==> src/rtl/fifo_burst_reader.sv <==
// fifo_burst_reader: drains BURST_LEN words from a registered-read FIFO into a 2-entry valid/ready output buffer
//   clk        rising-edge clock
//   rst        asynchronous active-low reset
//   start      single-cycle burst request, honoured only when idle
//   f_empty    FIFO empty flag
//   rd_en      FIFO read strobe, data returns on rd_dt one cycle later
//   rd_dt      FIFO read data
//   out_valid  output word valid
//   out_ready  downstream accept
//   out_dt     output word (head of buffer)
//   busy       burst in progress
//   burst_done one-cycle pulse when the last word of a burst is accepted
//   words_rd   words delivered in the current or last burst
module fifo_burst_reader #(
    parameter int DT_WIDTH  = 8,
    parameter int BURST_LEN = 4,
    parameter int CNT_WIDTH = $clog2(BURST_LEN + 1)
) (
    input  logic                 clk,
    input  logic                 rst,
    input  logic                 start,
    input  logic                 f_empty,
    output logic                 rd_en,
    input  logic [DT_WIDTH-1:0]  rd_dt,
    output logic                 out_valid,
    input  logic                 out_ready,
    output logic [DT_WIDTH-1:0]  out_dt,
    output logic                 busy,
    output logic                 burst_done,
    output logic [CNT_WIDTH-1:0] words_rd
);
    localparam logic [CNT_WIDTH-1:0] LEN  = CNT_WIDTH'(BURST_LEN);
    localparam logic [CNT_WIDTH-1:0] LAST = CNT_WIDTH'(BURST_LEN - 1);
    typedef enum logic [1:0] {IDLE, BURST, FLUSH} state_t;
    state_t state, state_nx;
    logic [CNT_WIDTH-1:0] issued;
    logic inflight;
    logic [DT_WIDTH-1:0] mem [2];
    logic wr_ptr, rd_ptr;
    logic [1:0] buf_cnt;
    logic pop, push, done_nx;
    logic [2:0] occ;
    assign push      = inflight;
    assign pop       = out_valid & out_ready;
    // occupancy the buffer will have next cycle, counting the read already in flight
    assign occ       = 3'(buf_cnt) + 3'(inflight) - 3'(pop);
    assign out_valid = buf_cnt != 2'd0;
    assign out_dt    = mem[rd_ptr];
    assign busy      = state != IDLE;
    // completion is decided on the final handshake so burst_done and busy=0 land together
    always_comb begin
        state_nx = state;
        rd_en    = 1'b0;
        done_nx  = 1'b0;
        case (state)
            IDLE:  state_nx = start ? BURST : IDLE;
            BURST: begin
                rd_en    = !f_empty && issued < LEN && occ < 3'd2;
                state_nx = (rd_en && issued == LAST) ? FLUSH : BURST;
            end
            FLUSH: begin
                done_nx  = pop && words_rd == LAST;
                state_nx = done_nx ? IDLE : FLUSH;
            end
            default: state_nx = IDLE;
        endcase
    end
    always_ff @(posedge clk or negedge rst) begin
        if (!rst) state <= IDLE;
        else      state <= state_nx;
    end
    always_ff @(posedge clk or negedge rst) begin
        if (!rst) begin
            issued     <= '0;
            words_rd   <= '0;
            inflight   <= 1'b0;
            burst_done <= 1'b0;
            buf_cnt    <= 2'd0;
            wr_ptr     <= 1'b0;
            rd_ptr     <= 1'b0;
            mem[0]     <= '0;
            mem[1]     <= '0;
        end else begin
            inflight   <= rd_en;
            burst_done <= done_nx;
            if (state == IDLE && start) begin
                issued   <= '0;
                words_rd <= '0;
            end else begin
                if (rd_en) issued <= issued + 1'b1;
                if (pop)   words_rd <= words_rd + 1'b1;
            end
            if (push) begin
                mem[wr_ptr] <= rd_dt;
                wr_ptr      <= ~wr_ptr;
            end
            if (pop) rd_ptr <= ~rd_ptr;
            buf_cnt <= buf_cnt + 2'(push) - 2'(pop);
        end
    end
endmodule

==> config.mk <==
export PLATFORM = ihp-sg13g2
export DESIGN_NAME = fifo_burst_reader
export DESIGN_NICKNAME = d
export VERILOG_FILES = /design/src/rtl/fifo_burst_reader.sv
export SDC_FILE = /design/constraint.sdc
export NUM_CORES = 1
export LEC_CHECK = 0
export BUFFER_PORTS_ARGS = -buffer_cell sg13g2_buf_2
export CELL_PAD_IN_SITES_DETAIL_PLACEMENT = 1
export CELL_PAD_IN_SITES_GLOBAL_PLACEMENT = 2
export CORE_MARGIN = 20
export CORE_UTILIZATION = 39
export CTS_BUF_LIST = sg13g2_buf_8
export DETAILED_ROUTE_END_ITERATION = 7
export PLACE_DENSITY = 0.78
export SKIP_LAST_GASP = 1
export SLEW_MARGIN = 20
export SYNTH_ARGS = -nofsm -noshare
export SYNTH_HDL_FRONTEND = slang
export SYNTH_SLANG_ARGS = --single-unit
==> constraint.sdc <==
create_clock -name clk -period 1.1 [get_ports clk]
set_input_delay 0.11 -clock clk [delete_from_list [all_inputs] [get_ports clk]]
set_output_delay 0.11 -clock clk [all_outputs]
set_load 0.05 [all_outputs]
==> ihp-sg13g2_excerpts/config.mk <==
# Excerpt of ihp-sg13g2/config.mk
# The design's config.mk overrides what is set with ?=.
export DONT_USE_CELLS += \
sg13g2_lgcp_1 \
sg13g2_sighold \
sg13g2_slgcp_1 \
sg13g2_dfrbp_2
export CORE_MARGIN ?= 17.5
export PLACE_DENSITY ?= 0.65
export MIN_ROUTING_LAYER    ?= Metal2
export MAX_ROUTING_LAYER    ?= Metal5
==> ihp-sg13g2_excerpts/tech.lef <==
# Excerpt of ihp-sg13g2/lef/sg13g2_tech.lef
LAYER Metal1
  TYPE ROUTING ;
  DIRECTION HORIZONTAL ;
  PITCH 0.42 ;
  WIDTH 0.16 ;
END Metal1
LAYER Metal2
  TYPE ROUTING ;
  DIRECTION VERTICAL ;
  PITCH 0.48 ;
  WIDTH 0.20 ;
END Metal2
LAYER Metal3
  TYPE ROUTING ;
  DIRECTION HORIZONTAL ;
  PITCH 0.42 ;
  WIDTH 0.20 ;
END Metal3
LAYER Metal4
  TYPE ROUTING ;
  DIRECTION VERTICAL ;
  PITCH 0.48 ;
  WIDTH 0.20 ;
END Metal4
LAYER Metal5
  TYPE ROUTING ;
  DIRECTION HORIZONTAL ;
  PITCH 0.42 ;
  WIDTH 0.20 ;
END Metal5
# Excerpt of ihp-sg13g2/lef/sg13g2_stdcell.lef
SITE CoreSite
  CLASS CORE ;
  SIZE 0.48 BY 3.78 ;
END CoreSite
==> ihp-sg13g2_excerpts/setRC.tcl <==
# Excerpt of ihp-sg13g2/setRC.tcl
# kohm/um and pF/um, for estimates until the routed wires are extracted.
set_layer_rc -layer Metal2 -resistance 2.53519E-03 -capacitance 1.69121E-04
set_layer_rc -layer Metal3 -resistance 1.54329E-03 -capacitance 1.82832E-04
set_layer_rc -layer Metal4 -resistance 6.31424E-04 -capacitance 1.66454E-04
set_layer_rc -layer Metal5 -resistance 6.84051E-04 -capacitance 8.57431E-05
set_wire_rc -signal -resistance 2.07259E-03 -capacitance 1.73072E-04
set_wire_rc -clock -resistance 2.48603E-03 -capacitance 1.44812E-04
==> ihp-sg13g2_excerpts/cells.lib <==
/* Parts of the Liberty data used for synthesis and timing (excerpt, values as in the source). It
   holds, for a selection of cell families, the type with the most total area after synthesis of run
   1. Some cells of the worst setup path after synthesis of run 1 are included. Some of that path's
   arcs have their delay table, in full. Everything else is left out. */
/* ihp-sg13g2/lib/sg13g2_stdcell_typ_1p20V_25C.lib */
library (sg13g2_stdcell_typ_1p20V_25C) {
  delay_model : table_lookup;
  capacitive_load_unit (1,pf);
  leakage_power_unit : "1pW";
  time_unit : "1ns";
  voltage_unit : "1V";
  nom_temperature : 25;
  nom_voltage : 1.2;
  operating_conditions (sg13g2_stdcell_typ_1p20V_25C) {
    process : 1;
    temperature : 25;
    voltage : 1.2;
  }
  lu_table_template (TIMING_DELAY_7x7ds1) {
    variable_1 : input_net_transition;
    variable_2 : total_output_net_capacitance;
  }
  cell (sg13g2_dfrbpq_1) {
    area : 48.9888;
    cell_leakage_power : 510.516;
    pin (Q) {
      direction : "output";
      function : "IQ";
      timing () {
        related_pin : "CLK";
        timing_sense : non_unate;
        timing_type : rising_edge;
        cell_rise (TIMING_DELAY_7x7ds1) {
          index_1 ("0.0186, 0.0966, 0.174, 0.3294, 0.6408, 1.263, 2.5074");
          index_2 ("0.001, 0.0234, 0.039, 0.0648, 0.108, 0.18, 0.3");
          values ( \
            "0.156312, 0.221556, 0.264872, 0.336742, 0.456284, 0.655461, 0.98727", \
            "0.193883, 0.259702, 0.303134, 0.374646, 0.494267, 0.693571, 1.02603", \
            "0.219552, 0.28525, 0.328671, 0.400172, 0.519756, 0.718981, 1.05283", \
            "0.258003, 0.323679, 0.367198, 0.438686, 0.558207, 0.75734, 1.0894", \
            "0.313349, 0.378983, 0.422406, 0.494019, 0.613563, 0.812697, 1.14462", \
            "0.389671, 0.455303, 0.498808, 0.570266, 0.689911, 0.889149, 1.22102", \
            "0.492522, 0.55849, 0.601935, 0.673454, 0.793027, 0.992345, 1.32417" \
          );
        }
      }
    }
    pin (CLK) {
      direction : "input";
      capacitance : 0.00276968;
      rise_capacitance : 0.00296935;
      fall_capacitance : 0.00253673;
    }
    pin (D) {
      direction : "input";
      capacitance : 0.00141962;
      rise_capacitance : 0.00140953;
      fall_capacitance : 0.00142972;
    }
    pin (RESET_B) {
      direction : "input";
      capacitance : 0.00508666;
      rise_capacitance : 0.00509659;
      fall_capacitance : 0.00507838;
    }
    ff (IQ,IQN) {
      clear : "RESET_B'";
      clocked_on : "CLK";
      next_state : "D";
    }
  }
  cell (sg13g2_mux2_1) {
    area : 18.144;
    cell_leakage_power : 246.339;
    pin (X) {
      direction : "output";
      function : "(!S*A0)+(S*A1)";
    }
    pin (A0) {
      direction : "input";
      capacitance : 0.00278055;
      rise_capacitance : 0.00282301;
      fall_capacitance : 0.00273808;
    }
    pin (A1) {
      direction : "input";
      capacitance : 0.00288461;
      rise_capacitance : 0.0029269;
      fall_capacitance : 0.00284232;
    }
    pin (S) {
      direction : "input";
      capacitance : 0.00505031;
      rise_capacitance : 0.00509659;
      fall_capacitance : 0.00500403;
    }
  }
  cell (sg13g2_nor2_1) {
    area : 7.2576;
    pin (Y) {
      direction : "output";
      function : "!(A+B)";
      timing () {
        related_pin : "B";
        timing_sense : negative_unate;
        timing_type : combinational;
        cell_fall (TIMING_DELAY_7x7ds1) {
          index_1 ("0.0186, 0.0966, 0.174, 0.3294, 0.6408, 1.263, 2.5074");
          index_2 ("0.001, 0.0234, 0.039, 0.0648, 0.108, 0.18, 0.3");
          values ( \
            "0.0219387, 0.0737406, 0.108211, 0.165142, 0.260506, 0.419373, 0.68405", \
            "0.0431965, 0.119781, 0.157191, 0.215366, 0.310773, 0.469518, 0.734276", \
            "0.0545436, 0.154157, 0.198188, 0.261703, 0.359724, 0.518755, 0.783124", \
            "0.0688692, 0.205559, 0.262306, 0.339533, 0.449556, 0.615191, 0.880689", \
            "0.0873237, 0.280785, 0.358076, 0.459941, 0.597672, 0.790102, 1.0737", \
            "0.10902, 0.384406, 0.495475, 0.63532, 0.822689, 1.06863, 1.40788", \
            "0.131103, 0.515321, 0.67762, 0.882984, 1.14255, 1.48329, 1.92656" \
          );
        }
      }
    }
    pin (A) {
      direction : "input";
      capacitance : 0.00304068;
      rise_capacitance : 0.00301218;
      fall_capacitance : 0.00306918;
    }
    pin (B) {
      direction : "input";
      capacitance : 0.00291906;
      rise_capacitance : 0.00299277;
      fall_capacitance : 0.00284534;
    }
  }
  cell (sg13g2_o21ai_1) {
    area : 9.072;
    cell_leakage_power : 126.64;
    pin (Y) {
      direction : "output";
      function : "!((A1+A2)*B1)";
      timing () {
        related_pin : "A2";
        timing_sense : negative_unate;
        timing_type : combinational;
        cell_rise (TIMING_DELAY_7x7ds1) {
          index_1 ("0.0186, 0.0966, 0.174, 0.3294, 0.6408, 1.263, 2.5074");
          index_2 ("0.001, 0.0234, 0.039, 0.0648, 0.108, 0.18, 0.3");
          values ( \
            "0.0584838, 0.216364, 0.323736, 0.501108, 0.797254, 1.29094, 2.11355", \
            "0.0878974, 0.251992, 0.359716, 0.537206, 0.834034, 1.32767, 2.1505", \
            "0.108542, 0.286795, 0.394957, 0.572486, 0.869307, 1.3633, 2.186", \
            "0.138326, 0.351492, 0.466028, 0.646014, 0.942668, 1.43697, 2.25916", \
            "0.182284, 0.454787, 0.590403, 0.787454, 1.09313, 1.58775, 2.4096", \
            "0.246029, 0.602823, 0.773941, 1.01491, 1.36082, 1.8818, 2.7062", \
            "0.341258, 0.812032, 1.03885, 1.34698, 1.78162, 2.39048, 3.28783" \
          );
        }
      }
    }
    pin (A1) {
      direction : "input";
      capacitance : 0.00337155;
      rise_capacitance : 0.00346418;
      fall_capacitance : 0.00327892;
    }
    pin (A2) {
      direction : "input";
      capacitance : 0.0033406;
      rise_capacitance : 0.00352754;
      fall_capacitance : 0.00315366;
    }
    pin (B1) {
      direction : "input";
      capacitance : 0.00320963;
      rise_capacitance : 0.00329962;
      fall_capacitance : 0.00311964;
    }
  }
}
Word-level counts from Yosys, hierarchy flattened --
Index checks and enable logic that the tools add are counted.
Operators by class: add/sub/neg operators 6, $lt $le $gt $ge 5, eq/ne operators 4, mux-type cells 16, bitwise logic cells 5, reductions and logical operators 12
Operators by type and width (number):
- 8-bit 2-to-1 mux | 4
- 16-bit bitwise mux | 1
- 3-bit 2-to-1 mux | 4
- 8-bit demux with 1-bit select | 1
- 2-bit nonzero test | 4
- 3-bit by 1-bit adder with 3-bit output, second input constant | 2
- 3-bit by 2-bit equality test with 1-bit output, second input constant | 2
- 1-bit logical AND | 6
- 2-bit case mux with 3 select lines | 1
- 2-bit >= comparator, second input constant | 2
- 2-bit 2-to-1 mux | 2
- 1-bit inverter with 2-bit output | 2
- 2-bit by 1-bit adder with 3-bit output | 1
- 3-bit by 2-bit < comparator with 1-bit output, second input constant | 1
- 3-bit < comparator, second input constant | 1
- 1-bit 2-to-1 mux | 3
- 3-bit by 1-bit subtractor with 3-bit output | 1
- 2-bit by 1-bit adder with 2-bit output | 1
- 2-bit by 1-bit equality test with 1-bit output, second input constant | 1
- 2-bit equality test, second input constant | 1
- 2-bit logical NOT | 1
- 2-bit by 1-bit < comparator with 1-bit output, second input constant | 1
- 1-bit inverter | 2
- 2-bit by 1-bit subtractor with 2-bit output | 1
- other kinds (2) | 2
Storage, ports and cells: register bits after elaboration 30, input port bits 13, output and inout port bits 15, word-level logic and storage cells 58

Depth between registers and ports, before layout --
Gate-level depths: netlist of run 1.
word-level depth 8, gate-level depth with buffers 4, mapped depth without buffers 4

Least setup slack after synthesis of run 1 --
OpenSTA, ideal clock, no wires.
kind flip-flop to flip-flop, start register inflight, end register inflight, setup time 0.172 ns, arrival time 0.752 ns, data required time 0.928 ns, path slack 0.177 ns, stages on the path, launching flop included 5, buffers on the path 0, clock period less this slack 0.923 ns, cell sequence dfrbpq_1 > nor2b_1 > nor2_1 > o21ai_1 > inv_1
On the way: cells in the longest elaborated chain, start to end 5
RTL lines:
- from (decl) | line 37 | logic inflight;
- from (signal assigned) | line 84 | inflight <= rd_en;
- 2-bit by 1-bit adder with 3-bit output | line 46 | assign occ = 3'(buf_cnt) + 3'(inflight) - 3'(pop);
- 3-bit by 1-bit subtractor with 3-bit output | line 46
- 3-bit by 2-bit < comparator with 1-bit output | line 58 | rd_en = !f_empty && issued < LEN && occ < 3'd2;
- 1-bit logical AND | line 58
- 1-bit 2-to-1 mux | line 55 | case (state)
- named net rd_en | line 23 | output logic rd_en,
The timed path passes the listed nets, and every way through them passes these cells. A chain may end at the register's enable or synchronous reset.

Worst setup path in the final report of run 1 --
start register inflight, end output port rd_en
On the way: cells in the longest elaborated chain, start to end 5
RTL lines (line):
- 2-bit by 1-bit adder with 3-bit output | 46
- 3-bit by 1-bit subtractor with 3-bit output | 46
- 3-bit by 2-bit < comparator with 1-bit output | 58
- 1-bit logical AND | 58
- 1-bit 2-to-1 mux | 55
- to (decl) | 23
No other way between the ends.

Use of the excerpt's cells after synthesis of run 1 --
Instances and area:
- dfrbpq_1 | number 30, area 1469.7 um^2
- mux2_1 | number 26, area 471.7 um^2
- o21ai_1 | number 8, area 72.6 um^2
- nor2_1 | number 8, area 58.1 um^2
- other types (19) | number 41, area 404.6 um^2
- all cells | number 113, area 2476.7 um^2

Worst setup path after synthesis of run 1, arc by arc --
OpenSTA, ideal clock, no wires.
Start of the path: kind flip-flop to flip-flop, launch clock arrival 0.0000 ns
Arcs:
- dfrbpq_1 | arc CLK to Q, edge in and out rise to rise, input slew 0.0000 ns, load capacitance 0.0240 pF, cell delay 0.2142 ns
- nor2b_1 | arc B_N to Y, edge in and out rise to rise, input slew 0.1056 ns, load capacitance 0.0084 pF, cell delay 0.1516 ns
- nor2_1 | arc B to Y, edge in and out rise to fall, input slew 0.0882 ns, load capacitance 0.0092 pF, cell delay 0.0678 ns
- o21ai_1 | arc A2 to Y, edge in and out fall to rise, input slew 0.0540 ns, load capacitance 0.0080 pF, cell delay 0.1222 ns
- inv_1 | arc A to Y, edge in and out rise to fall, input slew 0.1185 ns, load capacitance 0.0514 pF, cell delay 0.1958 ns
End of the path: arrival time 0.7516 ns, data required time 0.9282 ns, path slack 0.1766 ns

==> results of run 1 <==
[how the worst max path moves through the flow]
stage                  start  slack, ns  endpoint  cells after the start
floorplan           inflight       0.18  inflight                      4
global placement    inflight       0.19     rd_en                      5
detailed placement  inflight       0.11     rd_en                      5
CTS                 state[0]       0.03     rd_en                      5
global route        inflight      0.001     rd_en                      5
finish              inflight       0.09     rd_en                      5
[area by class of cell]
class	count	area, µm²
Clock inverter	2	10.89
Inverter	6	32.66
Clock buffer	9	212.3
Sequential cell	30	1471
Multi-Input combinational cell	75	979.8
Timing Repair Buffer	39	342.9
Fill cell	390	2938
[power by group]
group | switching [mW] | internal [mW]
combinational | 0.990 | 0.779
clock | 0.319 | 0.604
sequential | 0.204 | 2.17
[synthesized netlist by cell type (2+ instances only)]
| cell | n |
|---|---|
| sg13g2_a21o_1 | 2 |
| sg13g2_a21oi_1 | 4 |
| sg13g2_buf_1 | 2 |
| sg13g2_dfrbpq_1 | 30 |
| sg13g2_inv_1 | 6 |
| sg13g2_mux2_1 | 26 |
| sg13g2_nand2_1 | 3 |
| sg13g2_nand2b_1 | 2 |
| sg13g2_nand3b_1 | 2 |
| sg13g2_nor2_1 | 8 |
| sg13g2_nor2b_1 | 3 |
| sg13g2_nor3_1 | 2 |
| sg13g2_o21ai_1 | 8 |
| sg13g2_or2_1 | 3 |
| sg13g2_xnor2_1 | 4 |
[routing by layer]
layer / track usage / vias to the layer above
Metal2: 0.1191 / 429
Metal4: 0 / 0
Metal5: 0 / -
Metal3: 0.07313 / 0
Metal1: - / 510
[logic make-up after synthesis]
family / Yosys count / share of synthesized area
simple gates: 29 / 0.1055
flops: 30 / 0.5934
buf+inv: 8 / 0.01905
xor+xnor: 5 / 0.02930
compound gates: 14 / 0.05421
mux: 27 / 0.1985
[state kept, by name, summed over array words and instances (netlist names)]
signal and flops:
buf_cnt 2, burst_done 1, inflight 1, issued 3, mem 16, rd_ptr 1, state 2, words_rd 3
wr_ptr 1
[layout by cell type, fill, tap and decap left out]
cell type / Yosys / final
sg13g2_dfrbpq_1: 30 / 29
sg13g2_or2_1: 3 / 3
sg13g2_nand2_1: 3 / 3
sg13g2_xor2_1: 1 / 1
sg13g2_mux2_2: 1 / 1
sg13g2_buf_2: 0 / 29
sg13g2_nor3_1: 2 / 1
sg13g2_or3_2: 1 / 1
sg13g2_nand2b_1: 2 / 2
sg13g2_a21oi_2: 0 / 1
sg13g2_nand3b_1: 2 / 2
sg13g2_a21oi_1: 4 / 3
sg13g2_dfrbpq_2: 0 / 1
sg13g2_nor2b_1: 3 / 2
sg13g2_and2_1: 1 / 1
sg13g2_inv_1: 6 / 8
sg13g2_mux2_1: 26 / 26
sg13g2_nand3_1: 1 / 1
sg13g2_nor3_2: 0 / 1
sg13g2_nor4_1: 1 / 1
sg13g2_nand2_2: 1 / 1
sg13g2_nor2_1: 8 / 7
sg13g2_or2_2: 1 / 1
sg13g2_buf_1: 2 / 9
sg13g2_o21ai_1: 8 / 8
sg13g2_buf_4: 0 / 1
sg13g2_buf_8: 0 / 9
sg13g2_xnor2_1: 4 / 4
sg13g2_nor2b_2: 0 / 1
sg13g2_nor2_2: 0 / 1
sg13g2_a21o_1: 2 / 2
[worst reg2reg max path, stage delays in order (launching register included)]
cell	delay (ns)
sg13g2_dfrbpq_2	0.22
sg13g2_nor2b_2	0.15
sg13g2_nor2_2	0.06
sg13g2_o21ai_1	0.13
sg13g2_buf_1	0.10
sg13g2_buf_1	0.07
sg13g2_mux2_1	0.15
[through the flow]
| stage | instance area (µm²) | utilization | worst slack, ns | total power, mW | instances |
|---|---|---|---|---|---|
| after CTS | 3032 | 0.5064 | 0.02581 | 5.103 | 161 |
| after detailed placement | 2776 | 0.4636 | 0.1125 | 4.131 | 147 |
| after global routing | 3050 | 0.5094 | 0.001385 | 5.292 | 161 |
| after global placement | 2776 | 0.4636 | 0.1906 | 4.087 | 147 |
| after floorplan | 2477 | - | 0.1766 | 3.643 | 113 |
| final | 3050 | 0.5094 | 0.08574 | 5.067 | 161 |
[what timing repair did]
action                                  4_1_cts  5_1_grt
pin swaps                                     1        1
endpoints found under the setup margin        1        1
setup buffers                                 3        0
hold buffers                                  0        0
resized for setup                             3        4
cloned                                        0        0
==> Implementation_results.wiki, run 1 <==
{| class="wikitable"
! Metric !! Value
|-
| Number of well taps || 0
|-
| Slew at the pin with the worst max-slew slack || around 0.23 ns
|-
| Total Routed Length || roughly 4500 µm
|-
| Clock root buffer || sg13g2_buf_8
|-
| Peak fanout along the critical path || 6
|-
| Pins over their fanout limit || 0
|-
| Worst Reg2Reg Path Length in Cells || 6
|-
| Antenna diode instance count || 0
|-
| Net Count, Synth || around 130
|-
| Fmax || 0.9859 GHz
|-
| Number of buffers created by CTS || 9
|-
| Half-perimeter wire length after placement || ~3400 µm
|-
| Largest cells by area after synthesis || sg13g2_dfrbpq_1, sg13g2_mux2_1, sg13g2_o21ai_1
|-
| Io pins || 28
|-
| Overflow left after global routing || 0
|-
| GR Util All Layers || 0.04660
|-
| Floorplan Core Area || around 0.006 mm²
|-
| Worst-Skew Late Latency || approximately 0.17 ns
|-
| First-pass GRT wire length || 6890 µm
|-
| Result of the run || finished, final reports clean
|-
| Instance count along the most critical hold path || 2
|-
| Final count of negative-setup-slack endpoints || 0
|-
| TNS Setup || 0 ns
|-
| Starting density of the core || 0.4136
|-
| Count of nets after finishing || about 170
|-
| Critical Path Source Type || flip-flop
|-
| Time the worst path needs with I/O delays and setup || ~1.0 ns
|-
| Die height || ~120 µm
|-
| Clock tree skew after final layout || 0.001940 ns
|-
| Critical path required time || just under 1 ns
|-
| Syn-to-layout area delta || 23.15%
|-
| Number of global-route vias before repair || 1063
|-
| CP Capture Type || primary output
|-
| Crit path largest cell delay || 0.21 ns
|-
| Slack of the worst reg-to-reg path || roughly 0.1 ns
|-
| Share of Yosys cell area claimed by the top area cell type || 0.5934
|-
| Initial antenna violation count || 0
|-
| Number of instances in the synthesized netlist || ~110
|-
| Destination of the worst register-to-register timing path || issued[0]
|-
| Total number of yosys warnings || 1
|-
| Overall via count from detail_route || 939
|-
| Pin count of the biggest net entering global routing || 9
|-
| Hold wc startpoint || rd_dt[0]
|-
| Routed length on Metal2 || 2567 µm
|-
| Share of cells above drive strength 1 || 0.2981
|-
| Worst endpoint data arrival time || ~0.90 ns
|-
| CTS tree || built
|-
| Setup repair after global routing missed its margin || no
|-
| Die ar. || ~0.014 mm²
|-
| Max cap viols || 0
|-
| Reg-to-reg critical path startpoint || inflight
|-
| Wire per inst || between 20 and 30 µm
|-
| Amount of wire on Metal4 after detailed routing || 0 µm
|-
| Highest ir drop seen on vdd || 10230 µV
|-
| Most frequently used flop master after synthesis || sg13g2_dfrbpq_1
|-
| Number of register bits inferred by synthesis || 30
|-
| Post-route DRC violation count || 0
|-
| Portion of the post-synthesis area used by sequential elements || 0.5934
|-
| Global placer's final weighted congestion || roughly 0.48
|-
| Post-synthesis cell type count || 23
|-
| Cell area after technology mapping || ~0.0025 mm²
|-
| Slowest CP cell || sg13g2_dfrbpq_2
|-
| Worst-case headroom to the max-slew limit || 0.9075
|-
| Count of endpoints failing hold in the final timing report || 0
|-
| Hold Slack || about 0.14 ns
|-
| Static leakage power || about 190 nW
|-
| Critical path class || reg -> out
|-
| Cell family with the largest share of critical-path delay || compound AO/OA/AOI/OAI gates
|-
| Clk sinks || 30
|-
| Critical path cell sequence || nand2b_1, a21oi_2, o21ai_1, inv_1, buf_4
|-
| Reg clk slew, reported paths || about 0.02 ns
|-
| Power per unit of standard cell area || 1661 mW/mm²
|-
| Path type of the worst min-delay path || in -> reg
|-
| End point of the most critical hold path || mem[0]
|-
| Number of slew-limit violations in the final report || 0
|-
| # rows || 20
|-
| Number of DRC violations after detailed-routing iteration 0 || 40
|-
| Die span in x || roughly 120 µm
|-
| Post-detailed-route via-to-cell ratio || slightly below 6
|-
| Syn Area/Cell || roughly 22 µm²
|-
| Metal3 layer wire length in the routed design || 1903 µm
|-
| Number of buffers and inverters on the critical path || 2
|-
| Worst-case clock buffer depth || 2
|-
| Top layer in use || Metal3
|-
| Number of buffer cells added on primary ports || 27
|-
| Detail Route Antenna Nets || 0
|-
| Final period util || 0.9221
|-
| Number of iterations in the first detailed-routing pass || 3
|-
| Cell accounting for the most synthesized area || sg13g2_dfrbpq_1
|-
| Number of H-tree levels || 3
|}
No activity file was read; power rests on OpenSTA's default activity.
==> inputs of run 2 (changes only) <==
- BUFFER_PORTS_ARGS: -buffer_cell sg13g2_buf_2 -> default
- CORE_UTILIZATION: 39 -> 44
- DONT_BUFFER_PORTS: default -> 1
- PLACE_DENSITY: 0.78 -> 0.79
==> Implementation_results.wiki, run 2 (synthesis gave the netlist of run 1 again) <==
{| class="wikitable"
! Metric !! Value
|-
| Result of the run || finished, final reports clean (unchanged)
|-
| Final count of negative-setup-slack endpoints || 0 (unchanged)
|-
| Number of buffer cells added on primary ports || 0 (was 27)
|-
| Share of power burned in combinational logic || 0.322 (was 0.349)
|-
| Die height || 115.0 µm (was 119.7 µm)
|-
| Reg clk slew, reported paths || 0.02 ns (about the same)
|-
| Number of global-route vias before repair || 900 (was 1063)
|-
| Die ar. || 0.01323 mm² (was 0.01433 mm²)
|-
| CTS tree || built (unchanged)
|-
| Worst-Skew Late Latency || 0.17 ns (about the same)
|-
| Number of DRC violations after detailed-routing iteration 0 || 27 (was 40)
|-
| Power per unit of standard cell area || 1724 mW/mm² (was 1661 mW/mm²)
|-
| Floorplan Core Area || 0.005343 mm² (was 0.005988 mm²)
|-
| Number of flip-flops in the largest register || 16 (unchanged)
|-
| Reg-to-reg critical path startpoint || buf_cnt[1] (was inflight)
|-
| Switching power summed over all nets || 1.438 mW (was 1.513 mW)
|-
| Total Routed Length || 4154 µm (was 4471 µm)
|-
| Slack of the worst reg-to-reg path || 0.19 ns (was 0.10 ns)
|-
| CP Capture Type || primary output (unchanged)
|-
| Number of slew-limit violations in the final report || 0 (unchanged)
|-
| Pin count of the biggest net entering global routing || 31 (was 9)
|-
| Worst Reg2Reg Path Length in Cells || 5 (was 6)
|-
| Leading cell type in the layout, fill and taps excluded || sg13g2_dfrbpq_1
|-
| Share of cells above drive strength 1 || 0.1630 (was 0.2981)
|-
| Number of H-tree levels || 3 (unchanged)
|-
| Number of buffers created by CTS || 9 (unchanged)
|-
| Antenna diode instance count || 0 (unchanged)
|-
| Multi-input gate area in the final layout || 981.6 µm² (was 979.8 µm²)
|-
| Overall via count from detail_route || 851 (was 939)
|-
| Pre-CTS setup slack || 0.1210 ns (was 0.1125 ns)
|-
| Count of endpoints failing hold in the final timing report || 0 (unchanged)
|-
| Worst endpoint data arrival time || 0.89 ns (was 0.90 ns)
|-
| Final period util || 0.9085 (was 0.9221)
|-
| Post-route DRC violation count || 0 (unchanged)
|-
| Die span in x || 115.0 µm (was 119.7 µm)
|-
| FILL cells || 336 (was 390)
|-
| Io pins || 28 (unchanged)
|-
| Pins over their fanout limit || 0 (unchanged)
|-
| Destination of the worst register-to-register timing path || words_rd[1] (was issued[0])
|-
| Most frequent cells in the layout || sg13g2_dfrbpq_1, sg13g2_mux2_1, sg13g2_buf_1, sg13g2_buf_8 (was sg13g2_dfrbpq_1, sg13g2_buf_2, sg13g2_mux2_1, sg13g2_buf_8, sg13g2_buf_1)
|-
| Peak fanout along the critical path || 6 (unchanged)
|-
| Critical Path Source Type || flip-flop (unchanged)
|-
| Number of iterations in the first detailed-routing pass || 4 (was 3)
|-
| Half-perimeter wire length after placement || 2968 µm (was 3351 µm)
|-
| Worst-case clock buffer depth || 2 (unchanged)
|-
| Worst-case headroom to the max-slew limit || 0.9006 (was 0.9075)
|-
| Footprint of the flip-flops and latches || 0.001473 mm² (was 0.001471 mm²)
|-
| Number of well taps || 0 (unchanged)
|-
| Wire per inst || 30.77 µm (was 27.77 µm)
|-
| Clock tree skew after final layout || 0.001057 ns (was 0.001940 ns)
|-
| Portion of total power attributed to sequential cells || 0.491 (was 0.469)
|-
| Fmax || 1.001 GHz (was 0.9859 GHz)
|-
| Global placer's final weighted congestion || 0.4684 (was 0.4833)
|-
| Detail Route Antenna Nets || 0 (unchanged)
|-
| Clk sinks || 30 (unchanged)
|-
| Largest reg by FF count || mem (unchanged)
|-
| Cell internal pwr || 3.416 mW (was 3.554 mW)
|-
| Count of nets after finishing || 148 (was 174)
|-
| Highest ir drop seen on vdd || 5889 µV (was 10230 µV)
|-
| Clock root buffer || sg13g2_buf_8 (unchanged)
|-
| Time the worst path needs with I/O delays and setup || 0.9993 ns (was 1.014 ns)
|-
| First-pass GRT wire length || 6220 µm (was 6890 µm)
|-
| Starting density of the core || 0.4635 (was 0.4136)
|-
| Net Sw Frac || 0.2962 (was 0.2986)
|-
| Worst Slack Setup Final || 0.1007 ns (was 0.08574 ns)
|-
| GR Util All Layers || 0.04724 (was 0.04660)
|-
| # rows || 19 (was 20)
|-
| Largest registers || mem: 16 flops, issued: 3 flops, words_rd: 3 flops (unchanged)
|-
| Static leakage power || 162.7 nW (was 190.0 nW)
|-
| Slew at the pin with the worst max-slew slack || 0.2493 ns (was 0.2321 ns)
|-
| Clk pwr share || 0.187 (was 0.182)
|-
| Syn-to-layout area delta || 13.70% (was 23.15%)
|-
| Critical path required time || 0.99 ns (about the same)
|-
| Path type of the worst min-delay path || in -> async (was in -> reg)
|-
| Critical path class || reg -> out (unchanged)
|-
| Max cap viols || 0 (unchanged)
|-
| Post-route total power || 4.854 mW (was 5.067 mW)
|-
| Initial antenna violation count || 0 (unchanged)
|-
| Post-detailed-route via-to-cell ratio || 6.304 (was 5.832)
|-
| Overflow left after global routing || 0 (unchanged)
|}
[run 2: worst max path at each step]
stage / startpoint / endpoint / slack [ns] / cells past startpoint
after floorplan: inflight / inflight / 0.18 / 4
after detailed placement: inflight / rd_en / 0.12 / 5
after CTS: state[0] / rd_en / 0.01 / 5
after global placement: inflight / rd_en / 0.18 / 5
final: inflight / rd_en / 0.10 / 5
after global routing: inflight / rd_en / -0.01 / 5
[run 2: area by class of cell]
cell class / instances / area share
clock buffers: 9 / 0.07539
repair buffers: 13 / 0.03737
inverters: 6 / 0.01160
multi-input cells: 75 / 0.3486
clock inverters: 2 / 0.003866
flip-flops and latches: 30 / 0.5232
[run 2: per-stage QoR]
stage	hold slack [ns]	utilization	instance area, µm²	setup TNS (ns)	instances
floorplan	0.2070	-	2477	0	113
global placement	0.2247	0.4727	2526	0	119
detailed placement	0.2264	0.4727	2526	0	119
CTS	0.04996	0.5155	2754	0	130
global route	0.03370	0.5270	2816	-0.01475	135
finish	0.04032	0.5270	2816	0	135
[run 2: power groups by stage]
| stage | clock, mW | sequential (mW) | combinational [mW] |
|---|---|---|---|
| after floorplan | 0 | 2.41 | 1.23 |
| after global placement | 0 | 2.37 | 1.50 |
| after detailed placement | 0 | 2.39 | 1.52 |
| after CTS | 0.925 | 2.39 | 1.55 |
| after global routing | 0.961 | 2.43 | 1.69 |
| final | 0.909 | 2.38 | 1.56 |
[run 2: worst max-delay path, stage by stage, from the launching register on]
cell and delay, ns:
sg13g2_dfrbpq_2 0.20, sg13g2_nor2b_2 0.13, sg13g2_nor2_1 0.07, sg13g2_o21ai_1 0.14, sg13g2_inv_1 0.07, sg13g2_buf_4 0.11
[run 2: per-layer routing]
metal	vias up	global-route usage	wire, µm
Metal1	460	-	-
Metal2	385	0.1298	2517
Metal3	6	0.06708	1612
Metal4	0	0	23
Metal5	-	0	0
[run 2: timing repair]
action | 4_1_cts | 5_1_grt
setup buffers | 0 | 5
setup endpoints to repair | 1 | 1
gates resized for setup | 2 | 5
pin swaps | 1 | 1
hold buffers | 0 | 0
==> inputs of run 3 (changes only) <==
- ABC_AREA: default -> 1
- CORE_UTILIZATION: 44 -> 37
- PLACE_DENSITY: 0.79 -> 0.74
- clock period: 1.1 -> 0.85 ns (I/O delays scaled with it)
==> Implementation_results.wiki, run 3 <==
{| class="wikitable"
! Metric !! Value
|-
| Io pins || 28 (unchanged)
|-
| Wire per inst || 23.88 µm (was 30.77 µm)
|-
| Number of flip-flops in the largest register || 16 (unchanged)
|-
| Worst Reg2Reg Path Length in Cells || 8 (was 5)
|-
| Number of H-tree levels || 3 (unchanged)
|-
| Path type of the worst min-delay path || in -> async (unchanged)
|-
| Highest ir drop seen on vdd || 68330 µV (was 5889 µV)
|-
| Pin count of the biggest net entering global routing || 31 (unchanged)
|-
| Clock root buffer || sg13g2_buf_8 (unchanged)
|-
| Total number of yosys warnings || 1 (unchanged)
|-
| Worst Slack Setup Final || -0.1179 ns (was 0.1007 ns)
|-
| Number of instances in the synthesized netlist || 140 (was 113)
|-
| Static leakage power || 192.5 nW (was 162.7 nW)
|-
| Number of register bits inferred by synthesis || 30 (unchanged)
|-
| Portion of the post-synthesis area used by sequential elements || 0.6009 (was 0.5934)
|-
| Setup repair after global routing missed its margin || yes
|-
| Number of well taps || 0 (unchanged)
|-
| Syn Area/Cell || 17.47 µm² (was 21.92 µm²)
|-
| # rows || 20 (was 19)
|-
| Post-synthesis cell type count || 19 (was 23)
|-
| Antenna diode instance count || 0 (unchanged)
|-
| Overflow left after global routing || 0 (unchanged)
|-
| Largest cells by area after synthesis || sg13g2_dfrbpq_1, sg13g2_nand2_1, sg13g2_o21ai_1 (was sg13g2_dfrbpq_1, sg13g2_mux2_1, sg13g2_o21ai_1)
|-
| Origin of the worst setup path || buf_cnt[0] (was inflight)
|-
| Post-route total power || 6.873 mW (was 4.854 mW)
|-
| Max cap viols || 0 (unchanged)
|-
| Failing checks || setup timing
|-
| Die span in x || 121.3 µm (was 115.0 µm)
|-
| Worst-Skew Late Latency || 0.16 ns (was 0.17 ns)
|-
| Power per unit of standard cell area || 2213 mW/mm² (was 1724 mW/mm²)
|-
| GR Util All Layers || 0.04578 (was 0.04724)
|-
| Detail Route Antenna Nets || 0 (unchanged)
|-
| Reg-to-reg critical path startpoint || buf_cnt[0] (was buf_cnt[1])
|-
| Leading cell type in the layout, fill and taps excluded || sg13g2_dfrbpq_1 (unchanged)
|-
| Number of buffers and inverters on the critical path || 3 (was 2)
|-
| Top cells by count, synth || sg13g2_dfrbpq_1, sg13g2_nand2_1, sg13g2_o21ai_1 (was sg13g2_dfrbpq_1, sg13g2_mux2_1, sg13g2_nor2_1, sg13g2_o21ai_1, sg13g2_inv_1)
|-
| Count of endpoints failing hold in the final timing report || 0 (unchanged)
|-
| Most numerous cell on the critical path || sg13g2_nand3_1
|-
| Number of buffers created by CTS || 9 (unchanged)
|-
| Die ar. || 0.01471 mm² (was 0.01323 mm²)
|-
| Share of cells above drive strength 1 || 0.1979 (was 0.1630)
|-
| Global placer's final weighted congestion || 0.4890 (was 0.4684)
|-
| Cell accounting for the most synthesized area || sg13g2_dfrbpq_1 (unchanged)
|-
| Critical Path Source Type || flip-flop (unchanged)
|-
| Number of DRC violations after detailed-routing iteration 0 || 37 (was 27)
|-
| Largest reg by FF count || mem (unchanged)
|-
| Critical path required time || 0.89 ns (was 0.99 ns)
|-
| Result of the run || complete, but fails checks (was finished, final reports clean)
|-
| Net Count, Synth || 153 (was 126)
|-
| Share of Yosys cell area claimed by the top area cell type || 0.6009 (was 0.5934)
|-
| Overall via count from detail_route || 1041 (was 851)
|-
| Final period util || 1.139
|-
| Number of slew-limit violations in the final report || 0 (unchanged)
|-
| Half-perimeter wire length after placement || 3292 µm (was 2968 µm)
|-
| Die height || 121.3 µm (was 115.0 µm)
|-
| Cell family with the largest share of critical-path delay || simple AND/OR/NAND/NOR gates (was flip-flops)
|-
| Crit path largest cell delay || 0.19 ns (was 0.20 ns)
|-
| Slew at the pin with the worst max-slew slack || 0.2300 ns (was 0.2493 ns)
|-
| Time the worst path needs with I/O delays and setup || roughly 0.97 ns
|-
| Worst-case clock buffer depth || 2 (unchanged)
|-
| Post-detailed-route via-to-cell ratio || 5.567 (was 6.304)
|-
| Number of buffer cells added on primary ports || 0 (unchanged)
|-
| Hold-fix buffers at CTS || 0 (unchanged)
|-
| Cell count along the critical path || 8 (was 5)
|-
| Peak fanout along the critical path || 3 (was 6)
|-
| Most frequent cells in the layout || sg13g2_dfrbpq_1, sg13g2_nand2_1, sg13g2_inv_1, sg13g2_buf_1, sg13g2_o21ai_1 (was sg13g2_dfrbpq_1, sg13g2_mux2_1, sg13g2_buf_1, sg13g2_buf_8)
|-
| Cell area after technology mapping || 0.002446 mm² (was 0.002477 mm²)
|-
| Hold Slack || 0.01829 ns (was 0.04032 ns)
|-
| First-pass GRT wire length || 7084 µm (was 6220 µm)
|-
| Largest registers || mem: 16 flops, issued: 3 flops, words_rd: 3 flops (unchanged)
|-
| Final count of negative-setup-slack endpoints || 7 (was 0)
|-
| Slowest CP cell || sg13g2_dfrbpq_2 (unchanged)
|-
| Critical path cell sequence || inv_4, nand3_1, nand2_2, buf_1, nand3_1, inv_1, nand3_1, nand2_1 (was nor2b_2, nor2_1, o21ai_1, inv_1, buf_4)
|-
| Worst-case headroom to the max-slew limit || 0.9083 (was 0.9006)
|-
| Clock tree skew after final layout || 0.001714 ns (was 0.001057 ns)
|-
| Starting density of the core || 0.3988 (was 0.4635)
|-
| Critical path class || reg -> reg (was reg -> out)
|-
| Number of iterations in the first detailed-routing pass || 4 (unchanged)
|-
| CP Capture Type || flip-flop (was primary output)
|-
| FILL cells || 408 (was 336)
|-
| Fmax || between 1 and 1.5 GHz
|-
| Number of global-route vias before repair || 1165 (was 900)
|-
| Clk sinks || 30 (unchanged)
|-
| Most frequently used flop master after synthesis || sg13g2_dfrbpq_1 (unchanged)
|-
| Floorplan Core Area || 0.006133 mm² (was 0.005343 mm²)
|-
| Worst endpoint data arrival time || 1.01 ns (was 0.89 ns)
|-
| Count of nets after finishing || 195 (was 148)
|-
| Reg clk slew, reported paths || 0.03 ns (was 0.02 ns)
|-
| Syn-to-layout area delta || 27.00% (was 13.70%)
|-
| Total Routed Length || 4465 µm (was 4154 µm)
|-
| Post-route DRC violation count || 0 (unchanged)
|-
| Initial antenna violation count || 0 (unchanged)
|-
| CTS tree || built (unchanged)
|-
| Pins over their fanout limit || 0 (unchanged)
|}
run 3: cell count changes in the layout (fill, tap and decap cells not counted), sizes merged, moves of 3 or more:
cell / before / now
buf: 22 / 43
inv: 8 / 27
mux2: 27 / 8
nand2: 4 / 32
nand3: 1 / 5
nor3: 2 / 5
o21ai: 8 / 19
or2: 4 / 0
xnor2: 4 / 0
xor2: 1 / 4
run 3: cell type report:
| class | count | area [µm²] | area share |
|---|---|---|---|
| Timing Repair Buffer | 34 | 397.4 | 0.1279 |
| Sequential cell | 30 | 1473 | 0.4743 |
| Clock inverter | 7 | 38.10 | 0.01227 |
| Inverter | 20 | 116.1 | 0.03738 |
| Clock buffer | 9 | 212.3 | 0.06834 |
| Multi-Input combinational cell | 87 | 869.1 | 0.2798 |
run 3: what timing repair did:
action                                  CTS  global route
setup buffers                             9             1
endpoints found under the setup margin   16            19
resized for setup                         4             4
pin swaps                                 7             7
run 3: cell families after synthesis:
logic type,count (synthesis),synth area share
AND/OR/NAND/NOR,54,0.1795
flip-flops,30,0.6009
buffers and inverters,23,0.05638
AO/OA/AOI/OAI,21,0.08012
multiplexers,8,0.05935
XOR/XNOR,4,0.02374
run 3: path summary, 6_finish.rpt:
check,end,slack (ns)
max,state[1],-0.12
min,issued[0],0.02
max reg2reg,state[1],-0.12
min reg2reg,burst_done,0.25
max in group asynchronous,mem[0],0.80
min in group clk,mem[3],0.05
run 3: report_power, final:
group | switching, mW | internal (mW) | total [mW]
sequential | 0.251 | 2.80 | 3.05
clock | 0.420 | 0.800 | 1.22
combinational | 1.45 | 1.16 | 2.60
run 3: through the flow:
| stage | setup TNS (ns) | instance area (µm²) | utilization | std cells | setup WS (ns) |
|---|---|---|---|---|---|
| 6_report | -0.6394 | 3106 | 0.5065 | 187 | -0.1179 |
| 5_1_grt | -1.363 | 3106 | 0.5065 | 187 | -0.1897 |
| 4_1_cts | -0.7009 | 3108 | 0.5068 | 189 | -0.1403 |
| 3_5_place_dp | -0.2559 | 2789 | 0.4547 | 166 | -0.05190 |
| 3_3_place_gp | -0.004238 | 2789 | 0.4547 | 166 | -0.004238 |
| 2_1_floorplan | -0.09591 | 2462 | - | 140 | -0.05056 |
run 3: routing by layer:
metal,vias to the layer above,track usage,wire length (µm)
Metal2,482,0.1151,2489
Metal3,2,0.07303,1948
Metal1,557,-,-
Metal5,-,0,0
Metal4,0,0,27
